===== src/rtl/utmi_receiver_pkg.sv =====
// utmi_receiver_pkg: state encodings and default SYNC shared by the UTMI receive and transmit paths
package utmi_receiver_pkg;
  localparam logic [2:0] ST_IDLE  = 3'd0;
  localparam logic [2:0] ST_HUNT  = 3'd1;
  localparam logic [2:0] ST_DATA  = 3'd2;
  localparam logic [2:0] ST_STRIP = 3'd3;
  localparam logic [2:0] ST_EOP   = 3'd4;
  localparam logic [7:0] SYNC_DEFAULT = 8'h7E;
endpackage


===== src/rtl/utmi_nrzi_dec.sv =====
// utmi_nrzi_dec: NRZI line decoder with previous-level register and bypass
module utmi_nrzi_dec (
  input  logic clk,
  input  logic rst,
  input  logic nrzi_en,
  input  logic rx_serial,
  input  logic se0,
  input  logic eop_done,
  output logic dec
);
  logic prev_line;
  always_ff @(posedge clk)
    if (rst || eop_done) prev_line <= 1'b1;
    else if (!se0) prev_line <= rx_serial;
  always_comb dec = nrzi_en ? ~(rx_serial ^ prev_line) : rx_serial;
endmodule


===== src/rtl/utmi_receiver.sv =====
// utmi_receiver: UTMI receive path with NRZI decode, SYNC hunt, bit unstuffing and EOP detection
module utmi_receiver
  import utmi_receiver_pkg::*;
#(
  parameter logic [7:0] SYNC_PATTERN = SYNC_DEFAULT,
  parameter int         STUFF_RUN    = 6,
  parameter int         EOP_LEN      = 2
) (
  input  logic       clk,
  input  logic       rst,
  input  logic       rx_en,
  input  logic       nrzi_en,
  input  logic       unstuff_en,
  input  logic       rx_serial,
  input  logic       se0,
  output logic [7:0] rx_data,
  output logic       rx_valid,
  output logic       rx_active,
  output logic       sync_found,
  output logic       rx_error
);
  logic [2:0] state;
  logic [7:0] window, shift, win_nx, shift_nx;
  logic [2:0] bit_cnt, ones_cnt, ones_nx;
  logic [1:0] se0_cnt;
  logic       dec, eop_hit;
  utmi_nrzi_dec u_dec (
    .clk(clk), .rst(rst), .nrzi_en(nrzi_en), .rx_serial(rx_serial),
    .se0(se0), .eop_done(eop_hit), .dec(dec)
  );
  always_comb begin
    win_nx = {dec, window[7:1]};
    shift_nx = shift;
    shift_nx[bit_cnt] = dec;
    ones_nx = dec ? (ones_cnt == 3'd7 ? ones_cnt : ones_cnt + 3'd1) : 3'd0;
    eop_hit = rx_en && se0 && (state == ST_DATA || state == ST_STRIP) && se0_cnt == 2'(EOP_LEN - 1);
  end
  always_ff @(posedge clk) begin
    if (rst) begin
      state <= ST_IDLE;
      window <= '0;
      shift <= '0;
      bit_cnt <= '0;
      ones_cnt <= '0;
      se0_cnt <= '0;
      rx_data <= '0;
      rx_valid <= 1'b0;
      rx_active <= 1'b0;
      sync_found <= 1'b0;
      rx_error <= 1'b0;
    end else begin
      rx_valid <= 1'b0;
      sync_found <= 1'b0;
      rx_error <= 1'b0;
      if (!rx_en) begin
        state <= ST_IDLE;
        rx_active <= 1'b0;
        window <= '0;
        bit_cnt <= '0;
        ones_cnt <= '0;
        se0_cnt <= '0;
      end else begin
        case (state)
          ST_IDLE: state <= ST_HUNT;
          ST_HUNT: if (!se0) begin
            window <= win_nx == SYNC_PATTERN ? 8'd0 : win_nx;
            if (win_nx == SYNC_PATTERN) begin
              sync_found <= 1'b1;
              rx_active <= 1'b1;
              bit_cnt <= '0;
              ones_cnt <= '0;
              se0_cnt <= '0;
              state <= ST_DATA;
            end
          end
          ST_DATA, ST_STRIP: if (se0) begin
            se0_cnt <= eop_hit ? 2'd0 : se0_cnt + 2'd1;
            if (eop_hit) begin
              state <= ST_EOP;
              rx_active <= 1'b0;
              rx_error <= bit_cnt != 3'd0;
              bit_cnt <= '0;
              ones_cnt <= '0;
            end
          end else if (state == ST_STRIP) begin
            // stuffed bit: a 0 is dropped, a 1 breaks the packet
            se0_cnt <= '0;
            ones_cnt <= '0;
            state <= dec ? ST_HUNT : ST_DATA;
            rx_error <= dec;
            rx_active <= ~dec;
            bit_cnt <= dec ? 3'd0 : bit_cnt;
          end else begin
            se0_cnt <= '0;
            shift <= shift_nx;
            bit_cnt <= bit_cnt + 3'd1;
            ones_cnt <= ones_nx;
            rx_valid <= bit_cnt == 3'd7;
            rx_data <= bit_cnt == 3'd7 ? shift_nx : rx_data;
            state <= unstuff_en && ones_nx == 3'(STUFF_RUN) ? ST_STRIP : ST_DATA;
          end
          ST_EOP: state <= se0 ? ST_EOP : ST_HUNT;
          default: state <= ST_IDLE;
        endcase
      end
    end
  end
endmodule

===== config.mk =====
export PLATFORM = asap7
export DESIGN_NAME = utmi_receiver
export DESIGN_NICKNAME = d
export VERILOG_FILES = /design/src/rtl/utmi_receiver_pkg.sv /design/src/rtl/utmi_nrzi_dec.sv /design/src/rtl/utmi_receiver.sv
export SDC_FILE = /design/constraint.sdc
export NUM_CORES = 1
export LEC_CHECK = 0
export BUFFER_PORTS_ARGS = -buffer_cell BUFx3_ASAP7_75t_R
export CAP_MARGIN = 20
export CORE_MARGIN = 1
export CORE_UTILIZATION = 55
export CORNER = BC
export CTS_BUF_LIST = BUFx8_ASAP7_75t_R BUFx16f_ASAP7_75t_R
export CTS_CLUSTER_DIAMETER = 20
export DETAILED_ROUTE_END_ITERATION = 12
export PLACE_DENSITY = 0.73
export SLEW_MARGIN = 25
export SYNTH_ARGS = -nofsm -noshare
export SYNTH_HDL_FRONTEND = slang
export SYNTH_SLANG_ARGS = --single-unit

===== constraint.sdc =====
# times in ps, capacitances in fF
create_clock -name clk -period 257 [get_ports clk]
set_input_delay 64.25 -clock clk [delete_from_list [all_inputs] [get_ports clk]]
set_output_delay 64.25 -clock clk [all_outputs]
set_load 2 [all_outputs]

===== asap7_excerpts/config.mk =====
# Some lines of asap7/config.mk
# A value set with ?= is a default, which the design's own settings replace.
export DONT_USE_CELLS          = *x1p*_ASAP7* *xp*_ASAP7*
export DONT_USE_CELLS          += SDF* ICG*
export PLACE_DENSITY ?= 0.60
export MIN_ROUTING_LAYER       ?= M2
export MIN_CLK_ROUTING_LAYER   ?= M4
export MAX_ROUTING_LAYER       ?= M7

===== asap7_excerpts/tech.lef =====
# Some lines of asap7/lef/asap7_tech_1x_201209.lef
LAYER M1
  TYPE ROUTING ;
  DIRECTION VERTICAL ;
  PITCH 0.036 ;
  WIDTH 0.018 ;
END M1
LAYER M2
  TYPE ROUTING ;
  DIRECTION HORIZONTAL ;
  WIDTH 0.018 ;
  PITCH 0.045 0.036 ;
END M2
LAYER M3
  TYPE ROUTING ;
  DIRECTION VERTICAL ;
  PITCH 0.036 ;
  WIDTH 0.018 ;
END M3
LAYER M4
  TYPE ROUTING ;
  DIRECTION HORIZONTAL ;
  PITCH 0.048 ;
  WIDTH 0.024 ;
END M4
LAYER M5
  TYPE ROUTING ;
  DIRECTION VERTICAL ;
  PITCH 0.048 ;
  WIDTH 0.024 ;
END M5
LAYER M6
  TYPE ROUTING ;
  DIRECTION HORIZONTAL ;
  PITCH 0.064 ;
  WIDTH 0.032 ;
END M6
LAYER M7
  TYPE ROUTING ;
  DIRECTION VERTICAL ;
  PITCH 0.064 ;
  WIDTH 0.032 ;
  TYPE ROUTING ;
  DIRECTION VERTICAL ;
END M7
# Some lines of asap7/lef/asap7sc7p5t_28_R_1x_220121a.lef
SITE asap7sc7p5t
  CLASS CORE ;
  SIZE 0.054 BY 0.270 ;
END asap7sc7p5t

===== asap7_excerpts/setRC.tcl =====
# Some lines of asap7/setRC.tcl
# Resistance in kohm and capacitance in fF, per um of wire. Final timing uses extracted values instead.
set_layer_rc -layer M2 -resistance 4.62311E-02 -capacitance 1.84542E-01
set_layer_rc -layer M3 -resistance 3.63251E-02 -capacitance 1.53955E-01
set_layer_rc -layer M4 -resistance 2.03083E-02 -capacitance 1.89434E-01
set_layer_rc -layer M5 -resistance 1.93005E-02 -capacitance 1.71593E-01
set_layer_rc -layer M6 -resistance 1.18619E-02 -capacitance 1.76146E-01
set_layer_rc -layer M7 -resistance 1.25311E-02 -capacitance 1.47030E-01
set_wire_rc -signal -resistance 3.23151E-02 -capacitance 1.73323E-01
set_wire_rc -clock -resistance 5.13971E-02 -capacitance 1.44549E-01

===== asap7_excerpts/cells.lib =====
/* Excerpt of the cell library that the flow read, with its values unchanged. Cells: for some kinds
   of gate, the type with the most instances after synthesis of run 1. It also covers part of the
   worst setup path after layout of run 1. Delay tables are given for some arcs of that path. The
   other tables are samples, cut to their first index points. Units and nominal conditions, the same
   in each file, are given once. Other cells, attributes and tables are omitted. */
/* asap7/lib/NLDM/asap7sc7p5t_INVBUF_RVT_FF_nldm_220122.lib.gz */
library (asap7sc7p5t_INVBUF_RVT_FF_nldm_211120) {
  delay_model : table_lookup;
  capacitive_load_unit (1,ff);
  leakage_power_unit : "1pW";
  time_unit : "1ps";
  voltage_unit : "1V";
  nom_temperature : 0;
  nom_voltage : 0.77;
  operating_conditions (PVT_0P77V_0C) {
    process : 1;
    temperature : 0;
    voltage : 0.77;
  }
  lu_table_template (delay_template_7x7_x1) {
    variable_1 : input_net_transition;
    variable_2 : total_output_net_capacitance;
  }
  cell (BUFx3_ASAP7_75t_R) {
    area : 0.08748;
    pin (Y) {
      direction : output;
      function : "A";
      max_capacitance : 92.16;
      timing () {
        related_pin : "A";
        timing_sense : positive_unate;
        timing_type : combinational;
        cell_fall (delay_template_7x7_x1) {
          index_1 ("5, 10, 20, 40, 80, 160, 320");
          index_2 ("1.44, 2.88, 5.76, 11.52, 23.04, 46.08, 92.16");
          values ( \
            "12.1753, 13.7857, 16.5021, 21.2998, 30.376, 48.2728, 83.9723", \
            "13.7892, 15.4008, 18.1104, 22.91, 31.9999, 49.9048, 85.5989", \
            "16.8735, 18.4813, 21.196, 26.0084, 35.091, 52.977, 88.6855", \
            "21.4569, 23.1935, 26.0286, 30.9357, 40.0614, 57.9568, 93.6266", \
            "27.9178, 29.7985, 32.795, 37.8172, 47.0131, 64.9496, 100.498", \
            "36.7644, 38.8452, 42.1467, 47.4446, 56.6964, 74.5096, 110.114", \
            "49.6091, 51.953, 55.6697, 61.3955, 71.0156, 88.8578, 124.479" \
          );
        }
      }
    }
    pin (A) {
      direction : input;
      capacitance : 0.693513;
    }
  }
  cell (INVx1_ASAP7_75t_R) {
    area : 0.04374;
    leakage_power () {
      value : 32.6162;
    }
    pin (Y) {
      direction : output;
      function : "!A";
      max_capacitance : 46.08;
    }
    pin (A) {
      direction : input;
      capacitance : 0.683716;
    }
  }
  cell (INVx3_ASAP7_75t_R) {
    area : 0.0729;
    pin (Y) {
      direction : output;
      function : "!A";
      max_capacitance : 92.16;
      timing () {
        related_pin : "A";
        timing_sense : negative_unate;
        timing_type : combinational;
        cell_fall (delay_template_7x7_x1) {
          index_1 ("5, 10, 20, 40, 80, 160, 320");
          index_2 ("1.44, 2.88, 5.76, 11.52, 23.04, 46.08, 92.16");
          values ( \
            "3.94595, 5.15738, 7.41293, 11.901, 20.8236, 38.685, 74.3975", \
            "4.88319, 6.47355, 8.99894, 13.435, 22.4194, 40.3153, 75.9561", \
            "6.05869, 8.23703, 11.5694, 16.7122, 25.6521, 43.4184, 79.0566", \
            "7.5174, 10.3766, 14.8628, 21.7159, 32.1808, 49.7489, 85.6011", \
            "9.16174, 12.9761, 18.9832, 28.1473, 41.9186, 62.8259, 98.5197", \
            "10.7417, 15.8353, 23.78, 36.1412, 54.7289, 82.2742, 124.39", \
            "11.5176, 18.3699, 29.0326, 45.4385, 70.5542, 107.662, 162.674" \
          );
        }
      }
    }
    pin (A) {
      direction : input;
      capacitance : 1.95945;
    }
  }
}
/* asap7/lib/NLDM/asap7sc7p5t_OA_RVT_FF_nldm_211120.lib.gz */
library (asap7sc7p5t_OA_RVT_FF_nldm_211120) {
  cell (OA211x2_ASAP7_75t_R) {
    area : 0.11664;
    leakage_power () {
      value : 109.87;
    }
    pin (Y) {
      direction : output;
      function : "(A1 * B * C) + (A2 * B * C)";
      max_capacitance : 92.16;
    }
    pin (A1) {
      direction : input;
      capacitance : 0.541166;
    }
    pin (A2) {
      direction : input;
      capacitance : 0.570419;
    }
    pin (B) {
      direction : input;
      capacitance : 0.437017;
    }
    pin (C) {
      direction : input;
      capacitance : 0.447261;
    }
  }
}
/* asap7/lib/NLDM/asap7sc7p5t_SIMPLE_RVT_FF_nldm_211120.lib.gz */
library (asap7sc7p5t_SIMPLE_RVT_FF_nldm_250407) {
  lu_table_template (delay_template_7x7) {
    variable_1 : input_net_transition;
    variable_2 : total_output_net_capacitance;
  }
  cell (NAND2x1_ASAP7_75t_R) {
    area : 0.08748;
    cell_leakage_power : 73.0228;
    leakage_power () {
      value : 73.0228;
    }
    pin (Y) {
      direction : output;
      function : "(!A) + (!B)";
      max_capacitance : 46.08;
    }
    pin (A) {
      direction : input;
      capacitance : 1.07898;
    }
    pin (B) {
      direction : input;
      capacitance : 1.08055;
    }
  }
  cell (OR3x1_ASAP7_75t_R) {
    area : 0.08748;
    cell_leakage_power : 72.8067;
    leakage_power () {
      value : 72.8067;
    }
    pin (Y) {
      direction : output;
      function : "(A) + (B) + (C)";
      max_capacitance : 46.08;
    }
    pin (A) {
      direction : input;
      capacitance : 0.653695;
    }
    pin (B) {
      direction : input;
      capacitance : 0.613187;
    }
    pin (C) {
      direction : input;
      capacitance : 0.646268;
    }
  }
  cell (OR5x2_ASAP7_75t_R) {
    area : 0.13122;
    pin (Y) {
      direction : output;
      function : "(A) + (B) + (C) + (D) + (E)";
      max_capacitance : 92.16;
      timing () {
        related_pin : "D";
        timing_sense : positive_unate;
        timing_type : combinational;
        cell_fall (delay_template_7x7) {
          index_1 ("5, 10, 20, 40, 80, 160, 320");
          index_2 ("1.44, 2.88, 5.76, 11.52, 23.04, 46.08, 92.16");
          values ( \
            "38.2493, 41.8327, 47.5562, 56.7978, 72.3938, 100.468, 154.432", \
            "39.2155, 42.8022, 48.5231, 57.7645, 73.332, 101.43, 155.408", \
            "40.8658, 44.4456, 50.171, 59.4132, 74.9907, 103.089, 157.067", \
            "43.7993, 47.3673, 53.0912, 62.3379, 77.9038, 106.011, 159.982", \
            "48.2114, 51.8557, 57.7138, 67.0697, 82.8263, 111.019, 164.975", \
            "55.3153, 59.1261, 65.1318, 74.7243, 90.7637, 119.141, 173.311", \
            "67.7829, 71.8573, 78.2082, 88.2303, 104.644, 133.37, 187.671" \
          );
        }
      }
    }
    pin (A) {
      direction : input;
      capacitance : 0.567263;
    }
    pin (B) {
      direction : input;
      capacitance : 0.522543;
    }
    pin (C) {
      direction : input;
      capacitance : 0.520554;
    }
    pin (D) {
      direction : input;
      capacitance : 0.52043;
    }
    pin (E) {
      direction : input;
      capacitance : 0.562403;
    }
  }
}
/* asap7/lib/NLDM/asap7sc7p5t_SEQ_RVT_FF_nldm_220123.lib */
library (asap7sc7p5t_SEQ_RVT_FF_nldm_220123) {
  power_lut_template (passive_power_template_7x1) {
    variable_1 : input_transition_time;
  }
  cell (DFFHQNx1_ASAP7_75t_R) {
    area : 0.2916;
    leakage_power () {
      value : 150.698;
    }
    pin (QN) {
      direction : output;
      function : "IQN";
      max_capacitance : 46.08;
    }
    pin (CLK) {
      direction : input;
      capacitance : 0.52201;
      internal_power () {
        when : "(!D * !QN)";
        fall_power (passive_power_template_7x1) {
          index_1 ("5, 10, 20");
          values ( \
            "0.729938, 0.724046, 0.718802" \
          );
        }
      }
    }
    pin (D) {
      direction : input;
      capacitance : 0.62135;
    }
    ff (IQN,IQNN) {
      clocked_on : "CLK";
      next_state : "!D";
    }
  }
}

== Yosys cells after proc, flatten, opt, wreduce, memory -nomap -nowiden ==
Cells that the tools add are included.

* Add/sub/neg operators: 3
* Magnitude comparators: 2
* Equality and inequality tests: 14
* Mux-type cells: 41
* Bitwise logic cells: 8
* Reduce and logical (&&, ||, !) cells: 23

{| class="wikitable"
|+ Operators with widths
! cell !! number
|-
| two-way mux 3 bit || 15
|-
| AND reduction 5 bit || 3
|-
| == test 3 bit, second input constant || 4
|-
| two-way mux 1 bit || 12
|-
| two-way mux 2 bit || 6
|-
| case mux 3 bit (2 select lines) || 2
|-
| case mux 3 bit (4 select lines) || 1
|-
| bitwise mux 8 bit || 1
|-
| == test 8 x 7 -> 1 bit, second input constant || 1
|-
| two-way mux 8 bit || 1
|-
| AND reduction 4 bit || 2
|-
| NOT 1 bit || 7
|-
| adder 3 x 1 -> 3 bit, second input constant || 2
|-
| == test 3 x 2 -> 1 bit, second input constant || 2
|-
| inequality test 3 bit, second input constant || 2
|-
| AND reduction 3 bit || 2
|-
| logical AND 1 bit || 5
|-
| OR reduction 5 bit || 1
|-
| < comparator 3 x 4 -> 1 bit, second input constant || 1
|-
| inequality test 2 bit, second input constant || 2
|-
| inequality test 4 bit, second input constant || 1
|-
| case mux 2 bit (2 select lines) || 1
|-
| OR reduction 2 bit || 2
|-
| OR reduction 4 bit || 1
|-
| other kinds (13) || 14
|}

* Bits in registers: 40
* Bits of input ports: 7
* Output and inout bits: 12
* Logic and storage cells: 103

== Depth between registers and ports, before layout ==
Gate-level depths: netlist of run 1.

* Depth after elaboration: 10
* Gate-level depth with buffers: 7
* Gate-level depth less buffers: 5

== By module ==
Synthesis of run 1 repeated with hierarchy kept, for this count alone.

* Cell total of the unflattened synthesis: 225
* Area, all modules: 28.110 sq um

{| class="wikitable"
|+ Modules (own cells, without submodules)
! module !! times used !! cells each !! area an instance (sq um) !! sequential area each (sq um)
|-
| utmi_receiver || 1 || 218 || 27.206 || 10.789
|-
| utmi_nrzi_dec || 1 || 7 || 0.904 || 0.292
|}

== Worst setup path before layout of run 1 ==
No wires, ideal clock.

* Path type: input port to flip-flop
* Start point: in se0
* End point: reg rx_data[5]
* Library setup time: 10.1 ps
* Data arrival time: 206.6 ps
* Required time: 246.9 ps
* Slack: 40.4 ps
* Cell stages on the path: 5
* Buffers on the path: 2
* Path through: BUFx2 OR5x2 BUFx4f OR5x1 OA211x2

* Longest elaborated chain between the ends: 2

{| class="wikitable"
|+ RTL lines
! item !! RTL line !! text
|-
| start, declared || utmi_receiver.sv:15 || <nowiki>input logic se0,</nowiki>
|-
| NOT 1 bit (no line) || -- ||
|-
| AND reduction 5 bit (no line) || -- ||
|-
| end signal, assigned || utmi_receiver.sv:99 || <nowiki>rx_data <= bit_cnt == 3'd7 ? shift_nx : rx_data;</nowiki>
|-
| end, declared || utmi_receiver.sv:16 || <nowiki>output logic [7:0] rx_data,</nowiki>
|}

Every way passes these cells.
A chain may end at the register's enable or synchronous reset.

== Worst setup path after layout of run 1 ==
* Start point: reg state[2]
* End point: reg rx_data[6]

* Longest elaborated chain between the ends: 3
* Elaborated cells on any way between the ends: 5
* Classes of those cells: 2 x eq/ne; 1 x bitwise; 2 x reduce/logical

{| class="wikitable"
|+ RTL lines
! item !! RTL line !! text
|-
| start, declared || utmi_receiver.sv:22 || <nowiki>logic [2:0] state;</nowiki>
|-
| start signal, assigned || utmi_receiver.sv:89 || <nowiki>state <= dec ? ST_HUNT : ST_DATA;</nowiki>
|-
| start signal, assigned || utmi_receiver.sv:100 || <nowiki>state <= unstuff_en && ones_nx == 3'(STUFF_RUN) ? ST_STRIP : ST_DATA;</nowiki>
|-
| start signal, assigned || utmi_receiver.sv:102 || <nowiki>ST_EOP: state <= se0 ? ST_EOP : ST_HUNT;</nowiki>
|-
| == test 3 x 2 -> 1 bit, on equally long branches || utmi_receiver.sv:63, utmi_receiver.sv:85 ||
|-
| OR reduction 2 bit or NOT 1 bit (tied branches) || -- ||
|-
| AND reduction 5 bit (no line) * || -- ||
|}

Every way passes the cells marked *; elsewhere a longest branch is shown, timed or not.

== The excerpt's cells in the synthesized netlist of run 1 ==
{| class="wikitable"
|+ Cells by type
! cell !! number !! area (sq um)
|-
| DFFHQNx1 || 38 || 11.081
|-
| INVx1 || 29 || 1.268
|-
| OA211x2 || 14 || 1.633
|-
| NAND2x1 || 11 || 0.962
|-
| OR3x1 || 11 || 0.962
|-
| OR5x2 || 1 || 0.131
|-
| BUFx3 || 1 || 0.087
|-
| INVx3 || 1 || 0.073
|-
| other types (25) || 112 || 12.101
|-
| all cells || 218 || 28.300
|}

== Slew, load and delay along the final worst setup path of run 1 ==
Loads are pin plus wire capacitance. Wire resistance can move a delay away from a plain table lookup.

* Path type: flip-flop to flip-flop
* Launch clock arrival: 36.2 ps

{| class="wikitable"
|+ Arc by arc
! cell !! arc !! transitions !! input wire delay (ps) !! input transition (ps) !! fanout !! load (fF) !! arc delay (ps) !! output arrival (ps)
|-
| DFFHQNx1 || CLK->QN || rise->rise || 0.0 || 11.8 || 8 || 7.83 || 59.0 || 95.2
|-
| INVx3 || A->Y || rise->fall || 1.0 || 55.6 || 4 || 2.95 || 11.4 || 107.6
|-
| OR5x2 || D->Y || fall->fall || 0.2 || 15.5 || 7 || 5.98 || 49.3 || 157.2
|-
| BUFx3 || A->Y || fall->fall || 1.0 || 27.4 || 8 || 7.63 || 24.1 || 182.3
|-
| OR5x1 || E->Y || fall->fall || 0.8 || 17.4 || 1 || 0.54 || 32.6 || 215.8
|-
| OA211x2 || B->Y || fall->fall || 0.0 || 10.8 || 1 || 0.82 || 26.2 || 242.0
|}

* Data arrival time: 242.0 ps
* Required time: 291.7 ps
* Slack: 49.6 ps

==> flow_summary.yaml, run 1 <==
run_status:
  status: "finished clean"
layout:
  fin_nets: 242
  drive_above_1_share_pct: 34.3
  antennaDiodeCount: 0
  syn_to_final_growth_pct: 13.5
  final_common_cell: "DFFHQNx1"
  layoutNonFillerInstCount: 288
  final_cell_mix: "38 x DFFHQNx1, 29 x INVx1, 22 x BUFx3"
place:
  pre_cts_ws_ps: 26.5
  gp_congestion: 0.542
  dpl.hpwl_um: 355
  placement.io_buffers: 18
  dpl.cell_count: 280
timing:
  hold_viol_final: 0
  finalWorstSetupSlack_ps: 49.6
  clock_skew_ps: 1.81
  maxSlewHeadroom_pct: 80.1
  slew_violations: 0
  max_freq_ghz: 4.82
  period_share_pct: 80.7
  finalSetupViolations: 0
  post-route-min-period_ps: 207
  rsz0062_at_grt: "no"
  setup_tns_ps: 0
  max_slew.worst_pin.slew_ps: 63.7
yosys:
  synth_seq_cells: 38
  synth_cell_types: 33
  synthTopCellsByArea: "DFFHQNx1 39%, OA211x2 5.8%, OA21x2 5.0%"
  yosys_warnings: 1
  synth-async-reset-ratio_pct: 0
  ys.flop_type: "DFFHQNx1"
  yosys.area.top_type: "DFFHQNx1"
  syn_area_um2: 28.3
  syn_inst: 218
  synthesis.nets: 225
  syn_avg_cell_area_um2: 0.130
  synth_top_area_share_pct: 39.2
  ys_seq_area_share_pct: 39.2
cts:
  post-cts-setup-buffer-count: 0
  clock_path_buffers: 2
  tritoncts: "built"
  ctsHoldBuffers: 0
  post_cts_resized: 0
  clockRootBuffer: "BUFx8"
  clk_latency_ps: 36
  clkSinkCount: 38
  clkSlewWorstSetupHoldPaths_ps: 12
  cts_buffers: 5
  htree_levels: 2
route:
  viasPerCell: 6.85
  dr.pass1.iters: 3
  ant_nets: 0
  vias: 1974
  wl_um: 481
  drt_iter0_drc: 28
  drc: 0
  wire_per_inst_um: 1.67
critical_path:
  crit_path_top_delay_cell: "DFFHQNx1"
  path_max_fanout: 8
  path_cells: "INVx3 > OR5x2 > BUFx3 > OR5x1 > OA211x2"
  path_class: "reg -> reg"
  crit_required_ps: 292
  arrival_ps: 242
  startpoint_type: "flip-flop"
  cp_num_buf_inv: 2
  end_kind: "flip-flop"
  critical-path-top-delay-family: "simple AND/OR/NAND/NOR gates"
  cp_slowest_stage_delay_ps: 59
floorplan:
  io_pins: 19
  die-area_um2: 84.1
  die_h_um: 9.17
  die_w_um: 9.17
  core-area_um2: 50.0
  rows: 26
  start_util_pct: 56.6
grt:
  grt_pass1_vias: 1852
  grt_start_max_net_pins: 17
  grt_usage_pct: 7.24
  gr-total-overflow: 0
  grt_pass1_wl_um: 809
pwr:
  leakage_nw: 20.7
  power.total_uw: 477
  power_density_nw_per_um2: 14800
  vdd_drop_max_v: 0.00530
worst_hold_path:
  hp-class: "reg -> reg"
job:
  maxCapViolCount: 0
path summary, 6_finish.rpt:
check | start | endpoint | slack [ps] | depth (start not counted)
worst min-delay path | rx_active | rx_active | 37 | 1
worst max-delay path | state[2] | rx_data[6] | 50 | 5
worst min register to register | rx_active | rx_active | 37 | 1
worst max register to register | state[2] | rx_data[6] | 50 | 5
state kept, by name (all words and copies together) (netlist names):
| signal | count |
|---|---|
| shift | 7 |
| bit_cnt | 3 |
| window | 7 |
| rx_error | 1 |
| ones_cnt | 3 |
| rx_data | 8 |
| rx_valid | 1 |
| u_dec.prev_line | 1 |
| rx_active | 1 |
| sync_found | 1 |
| se0_cnt | 2 |
| state | 3 |
per-stage QoR:
stage / hold slack (ps) / cell area [um2] / utilization, %
finish: 36.5 / 32.1 / 64.2
global route: 38.1 / 32.1 / 64.2
CTS: 36.8 / 32.1 / 64.2
detailed placement: 36.5 / 30.7 / 61.3
global placement: 36.3 / 30.7 / 61.3
floorplan: 35.1 / 28.3 / -
routing by layer:
layer / wire length, um / GRT usage, % / up-vias
M1: - / - / 806
M2: 193 / 16.8 / 1049
M6: 0 / 0 / 0
M7: 0 / 0 / -
M5: 8 / 1.70 / 0
M4: 39 / 2.39 / 11
M3: 239 / 14.1 / 108
cells by family after synthesis:
logic type             count (synthesis)  share of synthesized area, %
AO/OA/AOI/OAI                         64                          27.0
XOR/XNOR                               3                          1.70
buffers and inverters                 43                          8.66
flip-flops                            38                          39.2
AND/OR/NAND/NOR                       70                          23.4
area by class of cell:
cell class	count	area, um2
Clock buffer	7	1.37
Clock inverter	1	0.0583
Fill cell	259	17.9
Inverter	31	1.40
Multi-Input combinational cell	137	14.8
Sequential cell	38	11.1
Tap cell	52	1.52
Timing Repair Buffer	22	1.92
synth_stat cells, types with 3 or more instances:
library cell  count
BUFx2             8
OR5x1             5
OAI21x1           6
OR3x1            11
OAI22x1           9
AOI211x1          3
AOI21x1           9
INVx1            29
AND2x2           10
AO21x1            6
AND3x1           10
NAND2x1          11
DFFHQNx1         38
NOR2x1            5
OA211x2          14
OR4x1             4
AND4x1            7
OA21x2           14
power breakdown:
| part | total [mW] | internal (mW) | switching (mW) |
|---|---|---|---|
| sequential | 0.225 | 0.224 | 0.000888 |
| clock | 0.222 | 0.142 | 0.0805 |
| combinational | 0.0295 | 0.0109 | 0.0186 |
No activity file was read; power rests on OpenSTA's default activity.
==> run 2, diff against run 1 <==
--- a/config.mk
+++ b/config.mk
@@ -5,15 +5,16 @@
 export SDC_FILE = /design/constraint.sdc
 export NUM_CORES = 1
 export LEC_CHECK = 0
+export ABC_AREA = 1
 export BUFFER_PORTS_ARGS = -buffer_cell BUFx3_ASAP7_75t_R
 export CAP_MARGIN = 20
 export CORE_MARGIN = 1
-export CORE_UTILIZATION = 55
+export CORE_UTILIZATION = 53
 export CORNER = BC
 export CTS_BUF_LIST = BUFx8_ASAP7_75t_R BUFx16f_ASAP7_75t_R
 export CTS_CLUSTER_DIAMETER = 20
 export DETAILED_ROUTE_END_ITERATION = 12
-export PLACE_DENSITY = 0.73
+export PLACE_DENSITY = 0.74
 export SLEW_MARGIN = 25
 export SYNTH_ARGS = -nofsm -noshare
 export SYNTH_HDL_FRONTEND = slang
==> constraint.sdc (replaced) <==
# times in ps, capacitances in fF
create_clock -name clk -period 179 [get_ports clk]
set_input_delay 44.75 -clock clk [delete_from_list [all_inputs] [get_ports clk]]
set_output_delay 44.75 -clock clk [all_outputs]
set_load 2 [all_outputs]
==> flow_summary.yaml, run 2 <==
route:
  viasPerCell: 6.04
  drc: 0
  dr.pass1.iters: 3
  vias: 2022
  wl_um: 479
  drt_iter0_drc: 29
  ant_nets: 0
  wire_per_inst_um: 1.43
floorplan:
  io_pins: 19
  start_util_pct: 54.0
  die_w_um: 9.39
  die_h_um: 9.39
  die-area_um2: 88.1
  rows: 27
  core-area_um2: 53.5
grt:
  use_m2_pct: 15.4
  gr-usage-m3_pct: 14.8
  grt_start_max_net_pins: 15
  grt.m4_usage_pct: 2.65
  grt_usage_pct: 7.25
  grt_pass1_wl_um: 824
  grt.busiest_layer: "M2"
  gr-total-overflow: 0
  grt_pass1_vias: 1942
layout:
  final_common_cell: "BUFx3"
  top_regs: "rx_data (8), shift (7), window (7)"
  layoutNonFillerInstCount: 335
  top_register: "rx_data"
  largest_register_ffs: 8
  fin_nets: 287
  drive_above_1_share_pct: 34.5
  antennaDiodeCount: 0
  syn_to_final_growth_pct: 21.7
  final_cell_mix: "41 x BUFx3, 39 x INVx1, 38 x DFFHQNx1"
  final_util_pct: 65.7
cts:
  tritoncts: "built"
  clkSinkCount: 38
  clockRootBuffer: "BUFx8"
  clk_latency_ps: 36
  clkSlewWorstSetupHoldPaths_ps: 12
  cts_buffers: 5
  clock_path_buffers: 2
  htree_levels: 2
yosys:
  syn_inst: 236
  synth_common_cells: "39 x INVx1, 38 x DFFHQNx1, 24 x NAND2x1"
  synth.most_common_cell: "INVx1"
  synth-async-reset-ratio_pct: 0
  syn_avg_cell_area_um2: 0.123
  syn_area_um2: 28.9
  synthTopCellsByArea: "DFFHQNx1 38%, NAND2x1 7.3%, AO21x1 6.7%"
  synth_cell_types: 30
  synth_seq_cells: 38
  synthesis.nets: 243
  yosys_warnings: 1
  synth_top_area_share_pct: 38.3
  ys.flop_type: "DFFHQNx1"
  yosys.area.top_type: "DFFHQNx1"
  ys_seq_area_share_pct: 38.3
job:
  maxCapViolCount: 0
run_status:
  status: "finished clean"
critical_path:
  path_max_fanout: 4
  end_kind: "flip-flop"
  startpoint_type: "flip-flop"
  path_class: "reg -> reg"
  arrival_ps: 198
  crit_required_ps: 204
timing:
  post-route-min-period_ps: 173
  period_share_pct: 96.9
  finalSetupViolations: 0
  hold_viol_final: 0
  worst_hold_slack_ps: 27.1
  max_slew.worst_pin.slew_ps: 55.8
  clock_skew_ps: 1.39
  rsz0062_at_grt: "yes"
  max_freq_ghz: 5.76
  maxSlewHeadroom_pct: 82.5
  finalWorstSetupSlack_ps: 5.52
  slew_violations: 0
place:
  placement.io_buffers: 18
  dpl.cell_count: 325
  pre_cts_ws_ps: -6.69
  gp_congestion: 0.510
  dpl.hpwl_um: 362
worst_hold_path:
  hp-class: "in -> reg"
pwr:
  power_density_nw_per_um2: 21000
  leakage_nw: 24.1
  vdd_drop_max_v: 0.00508
==> run 2: cell types whose count changed after synthesis, sizes merged, moves of 6 or more <==
| cell | delta |
|---|---|
| OAI22 | -6 |
| OR3 | -11 |
| AO21 | +16 |
| NAND2 | +16 |
| INV | +11 |
| BUF | -6 |
| NOR2 | +15 |
==> run 2: metrics by stage <==
| step | power (mW) | TNS, ps | area [um2] |
|---|---|---|---|
| after global placement | 0.432 | -41.3 | 33.6 |
| after CTS | 0.738 | 0 | 35.0 |
| after floorplan | 0.409 | -9.20 | 28.9 |
| after detailed placement | 0.433 | -48.8 | 33.6 |
| after global routing | 0.752 | -3.23 | 35.2 |
| final | 0.737 | 0 | 35.2 |
==> run 2: timing repair <==
action,in CTS,in global routing
endpoints found under the setup margin,0,4
hold buffers,0,0
resized for setup,0,0
setup buffers,0,2
endpoints found under the hold margin,0,0
==> run 2: kinds of logic (layout without fill, tap and decap cells) <==
kind of cell / Yosys count / after routing / synth area share [%]
compound gates: 69 / 69 / 25.7
xor+xnor: 1 / 1 / 0.555
buf+inv: 48 / 93 / 8.67
flops: 38 / 38 / 38.3
simple gates: 80 / 80 / 26.8
==> run 2: report_power, final <==
group          total, mW  switching [mW]  leakage (nW)  internal (mW)
registers          0.333         0.00462          6.23          0.329
logic             0.0904          0.0498          16.7         0.0406
clock network      0.313           0.112          1.22          0.201
==> run 2: layout make-up <==
type / instances / area [um2]
timing repair buffer: 43 / 3.88
inverter: 42 / 1.92
fill: 314 / 18.4
sequential: 38 / 11.1
multi-input combinational: 150 / 15.3
clock buffer: 8 / 1.40
tap: 54 / 1.57
==> run 2: path summary, 6_finish.rpt <==
path                            startpoint          end  depth (start not counted)  slack, ps
worst max-delay path             window[6]  ones_cnt[1]                          8          6
worst min-delay path                   rst   rx_data[0]                          3         27
worst max register to register   window[6]  ones_cnt[1]                          8          6
worst min register to register  rx_data[0]   rx_data[0]                          1         37
==> run 2: worst max-delay path: stages (launching register included) <==
cell	delay, ps
DFFHQNx1	41
NOR2x1	12
NAND2x1	11
NOR2x1	13
NAND3x1	18
AOI21x1	21
NAND2x2	22
NAND2x2	13
OAI22x1	10
==> run 2: per-layer routing <==
layer,part of all wire (%),routed length [um]
M2,41,195
M4,6.9,33
M5,2.7,13
M7,0,0
M6,0,0
M3,49,236
